<file path="src/rtl/fpu_lane_sequencer.sv">
// fpu_lane_sequencer
// Dispatch stage in front of a single scalar FPU. It accepts one vector FP
// instruction, issues its active lanes one per cycle (lowest index first),
// collects the returned results and flags, and hands the assembled vector to
// writeback over a valid/ready handshake.
//
// Ports
//   clk, rst                      clock, synchronous active-high reset
//   in_valid / in_ready           instruction handshake (ready only while idle)
//   in_mode, in_operation         rounding mode and opcode, latched on accept
//   in_exec_mask                  per-lane enable
//   in_srcA, in_srcB              packed lane operands, lane i at [i*BIT_WIDTH +: BIT_WIDTH]
//   fpu_valid                     issue strobe to the scalar FPU
//   fpu_mode, fpu_operation       latched mode/opcode
//   fpu_inputA, fpu_inputB        operands of the lane being issued (0 when idle)
//   fpu_result, fpu_exception     FPU return path, valid FPU_LATENCY cycles after issue
//   out_valid / out_ready         result handshake
//   out_result                    assembled results, inactive lanes read 0
//   out_exception                 OR of flags over active lanes
//   out_exec_mask                 latched lane mask
module fpu_lane_sequencer #(
    parameter int BIT_WIDTH   = 32,
    parameter int LANES       = 4,
    parameter int FPU_LATENCY = 1
) (
    input  logic                       clk,
    input  logic                       rst,
    input  logic                       in_valid,
    output logic                       in_ready,
    input  logic [2:0]                 in_mode,
    input  logic [1:0]                 in_operation,
    input  logic [LANES-1:0]           in_exec_mask,
    input  logic [LANES*BIT_WIDTH-1:0] in_srcA,
    input  logic [LANES*BIT_WIDTH-1:0] in_srcB,
    output logic                       fpu_valid,
    output logic [2:0]                 fpu_mode,
    output logic [1:0]                 fpu_operation,
    output logic [BIT_WIDTH-1:0]       fpu_inputA,
    output logic [BIT_WIDTH-1:0]       fpu_inputB,
    input  logic [BIT_WIDTH-1:0]       fpu_result,
    input  logic [4:0]                 fpu_exception,
    output logic                       out_valid,
    input  logic                       out_ready,
    output logic [LANES*BIT_WIDTH-1:0] out_result,
    output logic [4:0]                 out_exception,
    output logic [LANES-1:0]           out_exec_mask
);

    localparam int IDX_W = (LANES > 1) ? $clog2(LANES) : 1;

    localparam logic [1:0] ST_IDLE  = 2'd0;
    localparam logic [1:0] ST_ISSUE = 2'd1;
    localparam logic [1:0] ST_DRAIN = 2'd2;
    localparam logic [1:0] ST_DONE  = 2'd3;

    // Index of the lowest set bit (0 when the mask is empty).
    function automatic logic [IDX_W-1:0] lowest_lane(input logic [LANES-1:0] m);
        logic [IDX_W-1:0] idx;
        idx = '0;
        for (int i = LANES - 1; i >= 0; i--) begin
            if (m[i]) idx = IDX_W'(i);
        end
        return idx;
    endfunction

    // One-hot lane bit for a lane index.
    function automatic logic [LANES-1:0] lane_bit(input logic [IDX_W-1:0] idx);
        logic [LANES-1:0] b;
        b = '0;
        b[idx] = 1'b1;
        return b;
    endfunction

    logic [1:0]                        state_r;
    logic                              in_ready_r;
    logic                              out_valid_r;
    logic                              fpu_valid_r;
    logic [BIT_WIDTH-1:0]              fpu_a_r;
    logic [BIT_WIDTH-1:0]              fpu_b_r;
    logic [2:0]                        mode_r;
    logic [1:0]                        op_r;
    logic [LANES-1:0]                  mask_r;
    logic [LANES*BIT_WIDTH-1:0]        src_a_r;
    logic [LANES*BIT_WIDTH-1:0]        src_b_r;
    logic [LANES*BIT_WIDTH-1:0]        result_r;
    logic [4:0]                        exc_r;
    // Lanes still waiting to be issued after the one currently on the FPU port.
    logic [LANES-1:0]                  rem_r;
    logic [IDX_W-1:0]                  issue_lane_r;
    // Lane-tag pipeline that tracks in-flight FPU operations.
    logic [FPU_LATENCY-1:0]            tag_vld_r;
    logic [FPU_LATENCY-1:0][IDX_W-1:0] tag_r;

    logic [IDX_W-1:0]                  first_lane_s;
    logic [IDX_W-1:0]                  next_lane_s;
    logic                              drain_done_s;

    // Next-lane selection and end-of-drain detection.
    always_comb begin
        first_lane_s = lowest_lane(in_exec_mask);
        next_lane_s  = lowest_lane(rem_r);
        // The last result is on the FPU port once every stage but the output one is empty.
        drain_done_s = 1'b1;
        for (int i = 0; i < FPU_LATENCY - 1; i++) begin
            if (tag_vld_r[i]) drain_done_s = 1'b0;
            else              drain_done_s = drain_done_s;
        end
    end

    // Sequencer state, issue port, tag pipeline and result capture.
    always_ff @(posedge clk) begin
        if (rst) begin
            state_r      <= ST_IDLE;
            in_ready_r   <= 1'b1;
            out_valid_r  <= 1'b0;
            fpu_valid_r  <= 1'b0;
            fpu_a_r      <= '0;
            fpu_b_r      <= '0;
            mode_r       <= 3'd0;
            op_r         <= 2'd0;
            mask_r       <= '0;
            src_a_r      <= '0;
            src_b_r      <= '0;
            result_r     <= '0;
            exc_r        <= 5'd0;
            rem_r        <= '0;
            issue_lane_r <= '0;
            tag_vld_r    <= '0;
            tag_r        <= '0;
        end else begin
            tag_vld_r[0] <= (state_r == ST_ISSUE) && fpu_valid_r;
            tag_r[0]     <= issue_lane_r;
            for (int i = FPU_LATENCY - 1; i > 0; i--) begin
                tag_vld_r[i] <= tag_vld_r[i-1];
                tag_r[i]     <= tag_r[i-1];
            end

            if (((state_r == ST_ISSUE) || (state_r == ST_DRAIN)) && tag_vld_r[FPU_LATENCY-1]) begin
                result_r[tag_r[FPU_LATENCY-1]*BIT_WIDTH +: BIT_WIDTH] <= fpu_result;
                exc_r <= exc_r | fpu_exception;
            end

            case (state_r)
                ST_IDLE: begin
                    if (in_valid) begin
                        mode_r     <= in_mode;
                        op_r       <= in_operation;
                        mask_r     <= in_exec_mask;
                        src_a_r    <= in_srcA;
                        src_b_r    <= in_srcB;
                        result_r   <= '0;
                        exc_r      <= 5'd0;
                        in_ready_r <= 1'b0;
                        if (in_exec_mask != '0) begin
                            // First lane goes out on the very next cycle, straight from the inputs.
                            state_r      <= ST_ISSUE;
                            fpu_valid_r  <= 1'b1;
                            fpu_a_r      <= in_srcA[first_lane_s*BIT_WIDTH +: BIT_WIDTH];
                            fpu_b_r      <= in_srcB[first_lane_s*BIT_WIDTH +: BIT_WIDTH];
                            issue_lane_r <= first_lane_s;
                            rem_r        <= in_exec_mask & ~lane_bit(first_lane_s);
                        end else begin
                            state_r     <= ST_DONE;
                            out_valid_r <= 1'b1;
                        end
                    end
                end
                ST_ISSUE: begin
                    if (rem_r != '0) begin
                        fpu_a_r      <= src_a_r[next_lane_s*BIT_WIDTH +: BIT_WIDTH];
                        fpu_b_r      <= src_b_r[next_lane_s*BIT_WIDTH +: BIT_WIDTH];
                        issue_lane_r <= next_lane_s;
                        rem_r        <= rem_r & ~lane_bit(next_lane_s);
                    end else begin
                        state_r     <= ST_DRAIN;
                        fpu_valid_r <= 1'b0;
                        fpu_a_r     <= '0;
                        fpu_b_r     <= '0;
                    end
                end
                ST_DRAIN: begin
                    if (drain_done_s) begin
                        state_r     <= ST_DONE;
                        out_valid_r <= 1'b1;
                    end
                end
                ST_DONE: begin
                    if (out_ready) begin
                        state_r     <= ST_IDLE;
                        out_valid_r <= 1'b0;
                        in_ready_r  <= 1'b1;
                    end
                end
                default: begin
                    state_r     <= ST_IDLE;
                    in_ready_r  <= 1'b1;
                    out_valid_r <= 1'b0;
                    fpu_valid_r <= 1'b0;
                    fpu_a_r     <= '0;
                    fpu_b_r     <= '0;
                end
            endcase
        end
    end

    assign in_ready      = in_ready_r;
    assign fpu_valid     = fpu_valid_r;
    assign fpu_mode      = mode_r;
    assign fpu_operation = op_r;
    assign fpu_inputA    = fpu_a_r;
    assign fpu_inputB    = fpu_b_r;
    assign out_valid     = out_valid_r;
    assign out_result    = result_r;
    assign out_exception = exc_r;
    assign out_exec_mask = mask_r;

endmodule
</file>
<file path="config.mk">
export PLATFORM = asap7
export DESIGN_NAME = fpu_lane_sequencer
export DESIGN_NICKNAME = d
export VERILOG_FILES = /design/src/rtl/fpu_lane_sequencer.sv
export SDC_FILE = /design/constraint.sdc
export NUM_CORES = 1
export LEC_CHECK = 0
export BUFFER_PORTS_ARGS = -buffer_cell BUFx2_ASAP7_75t_R
export CORE_AREA = 2.5 2.5 24.2 29.8
export CORNER = WC
export CTS_CLUSTER_SIZE = 28
export DETAILED_ROUTE_END_ITERATION = 16
export DIE_AREA = 0 0 26.7 32.3
export PLACE_DENSITY = 0.84
export SYNTH_ARGS = -nofsm -noshare
export SYNTH_HDL_FRONTEND = slang
export SYNTH_SLANG_ARGS = --single-unit
</file>
<file path="constraint.sdc">
# times in ps, capacitances in fF
create_clock -name clk -period 1130 [get_ports clk]
set_input_delay 226 -clock clk [delete_from_list [all_inputs] [get_ports clk]]
set_output_delay 226 -clock clk [all_outputs]
set_load 0.5 [all_outputs]
</file>
; Word level (Yosys, flattened, before mapping)
; Cells that the tools add are included.
[word_totals]
reg_bits = 476
word_cells = 111
[classes]
addsub = 1
magnitude_cmp = 4
n_eq_ne = 9
shift = 6
muxes = 51
bitwise = 5
n_reduce_logical = 18
[op_table]
columns = operator, count
row1 = variable part select 128 x 8 -> 32 bit, 4
row2 = two-way mux 128 bit, 3
row3 = two-way mux 32 bit, 6
row4 = bitwise mux 128 bit, 1
row5 = one-hot mux 32 bit (2 select lines), 2
row6 = variable shift 32 x 34 -> 128 bit (first input constant), 1
row7 = variable part select 32 x 34 -> 128 bit, 1
row8 = negator 7 -> 34 bit, 1
row9 = two-way mux 2 bit, 15
row10 = two-way mux 5 bit, 3
row11 = two-way mux 4 bit, 3
row12 = AND reduction 4 bit, 3
row13 = two-way mux 1 bit, 10
row14 = != test 2 bit (second input constant), 5
row15 = AND reduction 3 bit, 3
row16 = AND 4 bit, 2
row17 = NOT 4 bit, 2
row18 = one-hot mux 2 bit (4 select lines), 1
row19 = one-hot mux 4 bit (2 select lines), 1
row20 = nonzero test 4 bit, 2
row21 = < comparator 2 x 3 -> 1 bit (second input constant), 2
row22 = OR 5 bit, 1
row23 = demux 1 bit (select 2 bit), 2
row24 = == test 2 bit (second input constant), 2
row25 = 12 further kinds, 18

; Logic depth before layout (Yosys ltp)
; Gate-level depths: netlist (run 1).
[logic_depth]
word_depth = 13
depth_mapped = 8
mapped_depth_nobuf = 5

; Worst setup path after synthesis (run 1)
; Ideal clock, no wire load.
[synth_path]
path_type = input to register
startpoint = in in_exec_mask[1]
endpoint = reg fpu_a_r[16] (netlist: fpu_inputA[16])
setup_time_ps = 28.8
arrival_ps = 526.7
required_time_ps = 1101.2
path_slack_ps = 574.5
stages = 8
n_path_buf = 3
cell_sequence = BUFx3 NOR2x1 NAND2x2 AND2x2 BUFx3 BUFx3 OA21x2 OA31x2
[synth_between]
elab_chain_cells = 6
[synth_rtl]
columns = item, line_no
row1 = start: declaration, 32  ; input logic [LANES-1:0] in_exec_mask,
row2 = two-way mux 2 bit (2 in a row), 61  ; if (m[i]) idx = IDX_W'(i);
row3 = variable part select 128 x 8 -> 32 bit, 158  ; fpu_a_r <= in_srcA[first_lane_s*BIT_WIDTH +: BIT_WIDTH];
row4 = two-way mux 32 bit, 154  ; if (in_exec_mask != '0) begin
row5 = two-way mux 32 bit, 145  ; if (in_valid) begin
row6 = one-hot mux 32 bit (2 select lines), 143  ; case (state_r)
row7 = end signal: assignment, 158
row8 = end signal: assignment, 170  ; fpu_a_r <= src_a_r[next_lane_s*BIT_WIDTH +: BIT_WIDTH];
row9 = end: declaration, 78  ; logic [BIT_WIDTH-1:0] fpu_a_r;
; Several ways; a longest one is shown, not always the timed one. The select of a mux whose other input is x is not followed.
; A chain may end at the register's enable or synchronous reset.

; Final worst setup path (run 1)
[layout_path]
startpoint = reg rem_r[1]
endpoint = reg fpu_a_r[5] (netlist: fpu_inputA[5])
[layout_between]
elab_chain_cells = 5
[layout_rtl]
columns = item, line_no
row1 = start: declaration, 88  ; logic [LANES-1:0] rem_r;
row2 = start signal: assignment, 161  ; rem_r <= in_exec_mask & ~lane_bit(first_lane_s);
row3 = start signal: assignment, 173  ; rem_r <= rem_r & ~lane_bit(next_lane_s);
row4 = two-way mux 2 bit (2 in a row), 61
row5 = variable part select 128 x 8 -> 32 bit, 170
row6 = two-way mux 32 bit (*), 169  ; if (rem_r != '0) begin
row7 = one-hot mux 32 bit (2 select lines) (*), 143
; Every way passes the cells marked *; elsewhere a longest branch is shown, timed or not.

==> results.json, run 1 <==
{
  "synth_top_area_share_pct": 36.8,
  "vias_per_cell": 8.46,
  "fillCellCount": 2789,
  "area_growth_pct": 2.92,
  "arrival_ps": 865,
  "start_util_pct": 57.8,
  "crit_chain": "INVx2, AND3x1, BUFx2, AO221x1, OA31x2",
  "syn_inst": 2705,
  "setup_tns_ps": 0,
  "worstPathRequired_ps": 1240,
  "dr.pass1.iters": 4,
  "clk_pin_slew_worst_paths_ps": 25,
  "grt_pass1_vias": 21621,
  "cts_resized": 0,
  "finalCritPeriodShare_pct": 66.8,
  "hold_start": "out_valid",
  "fin_area_um2": 348,
  "antenna_cells": 0,
  "gp_congestion": 0.572,
  "h-tree-depth": 1,
  "netlist_area_um2": 338,
  "drc": 0,
  "vias": 24491,
  "antenna_left": 0,
  "postCtsSetupBuffers": 0,
  "stdcell_count": 2894,
  "dp_slack_ps": 293,
  "synth_ff_type": "DFFHQNx1",
  "drive_gt1_share_pct": 47.5,
  "tightest_slew_ps": 301,
  "hold_viol": 0,
  "synth_top_area_cell": "DFFHQNx1",
  "synth_common_cells": "BUFx2, DFFHQNx1, OA211x2, NAND2x1, INVx1",
  "coreArea_um2": 585,
  "holdBufCountCts": 0,
  "tritoncts": "done",
  "p_leak_nw": 4390,
  "whs_path_depth": 1,
  "grt_first_pass_wirelength_mm": 13.2,
  "setup.worst_path.class": "reg2reg",
  "cts_buffers": 24,
  "r2r_cells": 5,
  "syn_nets": 3011,
  "die_h_um": 32.3,
  "busiest_layer": "M2",
  "syn_area_per_cell_um2": 0.125,
  "grt_use_m3_pct": 22.5,
  "track_usage_pct": 12.1,
  "fin_skew_ps": 14.2,
  "r2r_slack_ps": 375,
  "max_cap_viol_count": 0,
  "dpl-instance-area_um2": 338,
  "ys_types": 35,
  "max-vdd-ir-drop_v": 0.00230,
  "crit-reg2reg-launch": "rem_r[1]",
  "yosys_warnings": 1,
  "wl_per_cell_um": 3.18,
  "fmax_mhz": 1330,
  "dieArea_um2": 862,
  "finalWorstSetupSlack_ps": 375,
  "clk-insertion-delay-late_ps": 140,
  "ys_async_sr_fraction_pct": 0,
  "grt_use_m2_pct": 25.7,
  "hold_path.class": "reg2reg",
  "ys_seq_area_share_pct": 36.8,
  "routed_wl_mm": 9.22,
  "status": "finished clean",
  "io_buffers": 514,
  "cts_num_sinks": 427,
  "worst_setup_path_start_kind": "flop",
  "slowest_stage": "DFFHQNx2",
  "finalCriticalPeriod_ps": 755,
  "p_per_area_nw_per_um2": 2610,
  "cts_buffer_depth": 3,
  "final_core_util_pct": 59.5,
  "overflow": 0,
  "yosys_register_bits": 427,
  "setup-violations-final": 0,
  "placed_cells": 2851,
  "ios": 515,
  "crit_path_end_kind": "flop",
  "core.rowCount": 100,
  "hpwl_mm": 6.58,
  "drtIter0Drc": 748,
  "slew_violations": 0,
  "maxSlewHeadroom_pct": 5.79,
  "whs_endpoint": "out_valid",
  "grt_max_degree": 134,
  "rsz0062_at_grt": "false",
  "critPathMaxFanout": 31,
  "crit_path_max_incr_delay_ps": 171,
  "yosysMostFrequentCell": "BUFx2",
  "use_m4_pct": 7.40,
  "fin_nets": 2983,
  "worstReg2RegEnd": "fpu_inputA[5]",
  "synth.area.top_cells": "DFFHQNx1, OA211x2, BUFx2, NAND2x1, OA21x2",
  "fp.dieW_um": 26.7,
  "root_buffer": "BUFx8"
}
[worst max-delay path by stage]
| stage | endpoint | from |
|---|---|---|
| global placement | fpu_inputB[12] | in_exec_mask[0] |
| CTS | fpu_inputA[5] | rem_r[1] |
| floorplan | fpu_inputA[16] | in_exec_mask[1] |
| global route | fpu_inputA[5] | rem_r[1] |
| finish | fpu_inputA[5] | rem_r[1] |
| detailed placement | fpu_inputB[16] | in_exec_mask[0] |
[power breakdown]
| part | total (mW) | internal [mW] | switching (mW) |
|---|---|---|---|
| Sequential | 0.427 | 0.407 | 0.0195 |
| Combinational | 0.220 | 0.110 | 0.107 |
| Clock | 0.261 | 0.137 | 0.124 |
| Total | 0.908 | 0.653 | 0.250 |
[layout make-up]
type	count	area [µm²]	share of cell area, %
inverters	270	12.0	3.44
multi-input cells	1404	155	44.4
clock inverters	3	0.612	0.176
well taps	200	5.83	1.68
clock buffers	40	9.49	2.73
repair buffers	550	40.9	11.8
flip-flops and latches	427	125	35.8
[metal layers]
metal | wire (µm) | part of all wire [%]
M6 | 0 | 0
M5 | 527 | 5.7
M4 | 1760 | 19
M2 | 2910 | 32
M3 | 4030 | 44
M7 | 0 | 0
[metrics by stage]
step                      total power, mW  hold WS (ps)
after global placement              0.652          79.5
after global routing                0.929          81.2
after detailed placement            0.656          80.3
after CTS                           0.907          80.4
after floorplan                     0.638          76.4
final                               0.908          80.0
[state kept, by name, indices dropped and copies added, names as in the netlist, 4 cells and up]
register	count
src_a_r	101
fpu_inputA	32
fpu_inputB	32
src_b_r	107
out_result	128
out_exec_mask	4
out_exception	5
[cell families after synthesis]
kind of cell    Yosys count  synth area share (%)
buf+inv                 874                  17.5
compound gates          814                  30.1
flops                   427                  36.8
xor+xnor                  1                0.0518
simple gates            589                  15.5
[placed cells by master (no fill, tap or decap), types with 6 or more instances in the layout]
master | netlist | final
AO221x1 | 48 | 48
BUFx16f | 0 | 21
OAI21x1 | 17 | 17
DFFHQNx1 | 427 | 425
OR4x1 | 18 | 18
AOI221x1 | 43 | 43
OR3x1 | 14 | 14
NAND2x1 | 296 | 296
NOR2x1 | 8 | 8
AND2x2 | 13 | 13
AND3x1 | 146 | 146
OR2x2 | 59 | 59
OA211x2 | 347 | 347
AO32x1 | 6 | 6
INVx1 | 269 | 265
AOI21x1 | 19 | 19
AO21x1 | 71 | 69
BUFx3 | 43 | 10
BUFx2 | 526 | 531
BUFx5 | 0 | 7
BUFx4f | 24 | 10
OA21x2 | 189 | 189
AND4x1 | 32 | 32
OA31x2 | 59 | 59
[worst max-delay path, delay by kind of cell (launching register included)]
kind | cells | cell delay [ps]
and+or+nand+nor | 1 | 157
DFF | 1 | 171
buffers and inverters | 2 | 251
AOI/OAI and AO/OA | 2 | 122
Note: power is estimated with default switching activity, not from simulation.
==> inputs of run 2 (changes only) <==
--- a/config.mk
+++ b/config.mk
@@ -6,12 +6,12 @@
 export NUM_CORES = 1
 export LEC_CHECK = 0
 export BUFFER_PORTS_ARGS = -buffer_cell BUFx2_ASAP7_75t_R
-export CORE_AREA = 2.5 2.5 24.2 29.8
+export CORE_AREA = 2.5 2.5 24.4 30.1
 export CORNER = WC
 export CTS_CLUSTER_SIZE = 28
 export DETAILED_ROUTE_END_ITERATION = 16
-export DIE_AREA = 0 0 26.7 32.3
-export PLACE_DENSITY = 0.84
+export DIE_AREA = 0 0 26.9 32.6
+export PLACE_DENSITY = 0.82
 export SYNTH_ARGS = -nofsm -noshare
 export SYNTH_HDL_FRONTEND = slang
 export SYNTH_SLANG_ARGS = --single-unit
==> constraint.sdc (replaced) <==
# times in ps, capacitances in fF
create_clock -name clk -period 780 [get_ports clk]
set_input_delay 156 -clock clk [delete_from_list [all_inputs] [get_ports clk]]
set_output_delay 156 -clock clk [all_outputs]
set_load 0.5 [all_outputs]
==> run 2 against run 1 <==
Critical path depth unchanged; non-clock buffer count up 10; flip-flop and latch count is the same; worst setup slack got worse by 220 ps; hold slack got worse by 21 ps; global-route usage down 0.18 points; critical endpoint is now out_result[49]; largest cell class unchanged.
==> results.json, run 2 (synthesis gave the netlist of run 1 again) <==
{
  "status": "finished clean",
  "grt_max_degree": 97,
  "rsz0062_at_grt": "false",
  "p_comb_share_pct": 24.5,
  "max-vdd-ir-drop_v": 0.00372,
  "clk-insertion-delay-late_ps": 142,
  "hpwl_mm": 6.60,
  "fmax_mhz": 1600,
  "slew_violations": 0,
  "grt_first_pass_wirelength_mm": 13.4,
  "whs_path_depth": 2,
  "p_leak_nw": 4400,
  "antenna_cells": 0,
  "io_buffers": 514,
  "area_growth_pct": 3.11,
  "vias_per_cell": 8.39,
  "overflow": 0,
  "seq_area_um2": 125,
  "core.rowCount": 101,
  "hold_path.class": "in2reg",
  "seqPwrFrac_pct": 47.5,
  "dr.pass1.iters": 4,
  "maxSlewHeadroom_pct": 7.54,
  "final_common_cell": "BUFx2",
  "dieArea_um2": 877,
  "fin_total_pwr_mw": 1.30,
  "r2r_cells": 5,
  "tritoncts": "done",
  "cts_buffer_depth": 3,
  "vias": 24395,
  "largest_register_ffs": 128,
  "layout_common_cells": "BUFx2, DFFHQNx1, OA211x2",
  "postCtsSetupBuffers": 0,
  "dpl-instance-area_um2": 339,
  "cts_num_sinks": 427,
  "fillCellCount": 2843,
  "r2r_slack_ps": 153,
  "start_util_pct": 56.8,
  "clockPowerShare_pct": 28.0,
  "power.switching_mw": 0.363,
  "finalCritPeriodShare_pct": 80.4,
  "setup.worst_path.class": "reg2reg",
  "max_cap_viol_count": 0,
  "drc": 0,
  "crit-reg2reg-launch": "state_r[1]",
  "hold_start": "rst",
  "die_h_um": 32.6,
  "p_per_area_nw_per_um2": 3730,
  "routed_wl_mm": 9.22,
  "hold_viol": 0,
  "fp.dieW_um": 26.9,
  "root_buffer": "BUFx8",
  "cts_buffers": 24,
  "track_usage_pct": 11.9,
  "dp_slack_ps": 126,
  "clk_pin_slew_worst_paths_ps": 25,
  "fin_area_um2": 349,
  "finalWorstSetupSlack_ps": 153,
  "holdBufCountCts": 0,
  "cts_resized": 0,
  "fin_skew_ps": 17.1,
  "worst_setup_path_start_kind": "flop",
  "grt_pass1_vias": 21790,
  "setup-violations-final": 0,
  "critPathMaxFanout": 96,
  "arrival_ps": 749,
  "critical_path.startpoint": "state_r[1]",
  "worstPathRequired_ps": 902,
  "setup_tns_ps": 0,
  "fin_nets": 2993,
  "timing.hold.ws_ps": 59.2,
  "coreArea_um2": 595,
  "intPower_mw": 0.933,
  "finalCriticalPeriod_ps": 627,
  "ios": 515,
  "crit_path_end_kind": "flop",
  "power_switching_share_pct": 27.9,
  "tightest_slew_ps": 296,
  "h-tree-depth": 1,
  "drtIter0Drc": 601,
  "drive_gt1_share_pct": 47.7,
  "wl_per_cell_um": 3.17,
  "antenna_left": 0,
  "gp_congestion": 0.563,
  "multi_input_area_um2": 155
}
[run 2: final timing paths]
kind / to
setup / recovery: out_result[49]
hold reg to reg: tag_r[0]
setup reg to reg: out_result[49]
hold / removal: issue_lane_r[1]
[run 2: worst max-delay path, cell delays in order (launching register included)]
cell,delay (ps)
DFFHQNx1,90
BUFx2,71
AND3x1,144
NOR2x1,79
BUFx6f,65
OA211x2,108
[run 2: routing by layer]
metal	vias up	wire length, µm	track usage [%]
M2	13087	3020	25.2
M6	0	0	0
M4	312	1670	7.47
M7	-	0	0
M3	2074	4000	22.0
M1	8920	-	-
M5	2	526	4.12
[run 2: cell type report]
type / count / area share, %
multi-input combinational: 1404 / 44.3
clock buffer: 37 / 2.52
timing repair buffer: 560 / 12.1
sequential: 427 / 35.7
inverter: 270 / 3.44
tap: 202 / 1.69
clock inverter: 6 / 0.226
[run 2: power groups by stage]
stage / Clock [mW] / Combinational, mW / Sequential [mW]
after global placement: 0 / 0.312 / 0.634
after CTS: 0.364 / 0.317 / 0.618
after detailed placement: 0 / 0.315 / 0.635
after global routing: 0.380 / 0.332 / 0.620
final: 0.364 / 0.319 / 0.618
after floorplan: 0 / 0.292 / 0.631
[run 2: metrics by stage]
| stage | instances | util [%] |
|---|---|---|
| after floorplan | 2705 | - |
| after global placement | 2863 | 57.0 |
| after detailed placement | 2863 | 57.0 |
| after CTS | 2906 | 58.6 |
| after global routing | 2906 | 58.6 |
| final | 2906 | 58.6 |
==> inputs of run 3 (changes only) <==
==> constraint.sdc (replaced) <==
# times in ps, capacitances in fF
create_clock -name clk -period 623 [get_ports clk]
set_input_delay 124.6 -clock clk [delete_from_list [all_inputs] [get_ports clk]]
set_output_delay 124.6 -clock clk [all_outputs]
set_load 0.5 [all_outputs]
==> run 3 against run 2 <==
Sequential share of layout area decreased by 0.32 points; largest cell class unchanged; clock-buffer cell count unchanged; combinational power increased by 26%; power rose by 28%; wire length up 1.6%.
==> results.json, run 3 (synthesis gave the netlist of run 1 again) <==
{
  "cts_buffers": 24,
  "holdBufCountCts": 0,
  "dr.pass1.iters": 5,
  "worstPathRequired_ps": 754,
  "clk-insertion-delay-late_ps": 143,
  "core.rowCount": 101,
  "tightest_slew_ps": 263,
  "setup_tns_ps": 0,
  "arrival_ps": 659,
  "fmax_mhz": 1890,
  "clockPowerShare_pct": 29.6,
  "power_switching_share_pct": 27.9,
  "start_util_pct": 56.8,
  "setup.worst_path.class": "reg2reg",
  "cts_resized": 0,
  "largest_register_ffs": 128,
  "postCtsSetupBuffers": 0,
  "clk_pin_slew_worst_paths_ps": 26,
  "rsz0062_at_grt": "false",
  "slew_violations": 0,
  "p_leak_nw": 4470,
  "fin_nets": 3008,
  "routed_wl_mm": 9.37,
  "hpwl_mm": 6.71,
  "vias_per_cell": 8.47,
  "fin_skew_ps": 17.6,
  "maxSlewHeadroom_pct": 17.7,
  "crit_path_max_incr_delay_ps": 140,
  "drtIter0Drc": 698,
  "root_buffer": "BUFx8",
  "h-tree-depth": 1,
  "overflow": 0,
  "slowest_stage": "DFFHQNx1",
  "max-vdd-ir-drop_v": 0.00363,
  "crit_path_end_kind": "flop",
  "fp.dieW_um": 26.9,
  "status": "finished clean",
  "drc": 0,
  "die_h_um": 32.6,
  "p_per_area_nw_per_um2": 4750,
  "wl_per_cell_um": 3.21,
  "gp_congestion": 0.567,
  "coreArea_um2": 595,
  "intPower_mw": 1.20,
  "seqPwrFrac_pct": 46.3,
  "layout_common_cells": "BUFx2, DFFHQNx1, OA211x2",
  "final_common_cell": "BUFx2",
  "grt_pass1_vias": 22255,
  "area_growth_pct": 4.03,
  "p_comb_share_pct": 24.1,
  "hold_path.class": "in2reg",
  "grt_max_degree": 134,
  "antenna_cells": 0,
  "finalCritPeriodShare_pct": 84.7,
  "setup-violations-final": 0,
  "tritoncts": "done",
  "drive_gt1_share_pct": 48.1,
  "grt_first_pass_wirelength_mm": 13.5,
  "cts_num_sinks": 427,
  "power.switching_mw": 0.465,
  "worst_setup_path_start_kind": "flop",
  "ios": 515,
  "vias": 24762,
  "hold_viol": 0,
  "critPathMaxFanout": 49,
  "io_buffers": 514,
  "cts_buffer_depth": 3,
  "max_cap_viol_count": 0,
  "crit_chain": "XNOR2x1, OR2x2, OR3x1, BUFx6f, NAND2x1, OA211x2",
  "finalCriticalPeriod_ps": 528,
  "dieArea_um2": 877,
  "track_usage_pct": 12.1,
  "antenna_left": 0,
  "final_core_util_pct": 59.1
}
-- run 3: area by class of cell --
cell class	count	area, µm²
fill	2939	243
multi-input combinational	1404	155
sequential	427	125
timing repair buffer	575	43.8
inverter	270	12.0
clock buffer	37	9.68
tap	202	5.89
clock inverter	7	1.17
-- run 3: power groups by stage --
stage / Sequential [mW] / Clock, mW / Combinational [mW]
floorplan: 0.790 / 0 / 0.365
global placement: 0.794 / 0 / 0.392
detailed placement: 0.795 / 0 / 0.398
CTS: 0.774 / 0.495 / 0.400
global route: 0.776 / 0.515 / 0.419
finish: 0.773 / 0.494 / 0.402
-- run 3: critical path, delay by kind of cell (launching register included) --
kind,cells,cell delay (ps)
and+or+nand+nor,3,147
DFF,1,140
buffers and inverters,1,82
xor gates and xnor gates,1,65
AOI/OAI and AO/OA,1,59
-- run 3: final timing paths --
path              cells after the start              end  startpoint  slack [ps]
setup / recovery                      6    out_result[5]  state_r[1]          95
hold reg to reg                       1        out_valid   out_valid          80
hold / removal                        2  issue_lane_r[1]         rst          24
setup reg to reg                      6    out_result[5]  state_r[1]          95
-- run 3: layer usage --
metal / track usage (%) / wire length (µm) / up-vias
M5: 4.32 / 574 / 0
M3: 22.9 / 4150 / 2253
M4: 6.57 / 1640 / 345
M1: - / - / 8952
M2: 25.6 / 3010 / 13212
M7: 0 / 0 / -
M6: 0 / 0 / 0
-- run 3: per-stage QoR --
stage	hold slack, ps	total power [mW]	cell area [µm²]	instances	worst slack [ps]
global route	15.5	1.71	352	2922	78.1
floorplan	76.4	1.15	338	2705	169
detailed placement	80.5	1.19	341	2878	97.7
finish	23.6	1.67	352	2922	95.2
CTS	17.7	1.67	352	2922	98.7
global placement	80.3	1.19	341	2878	105
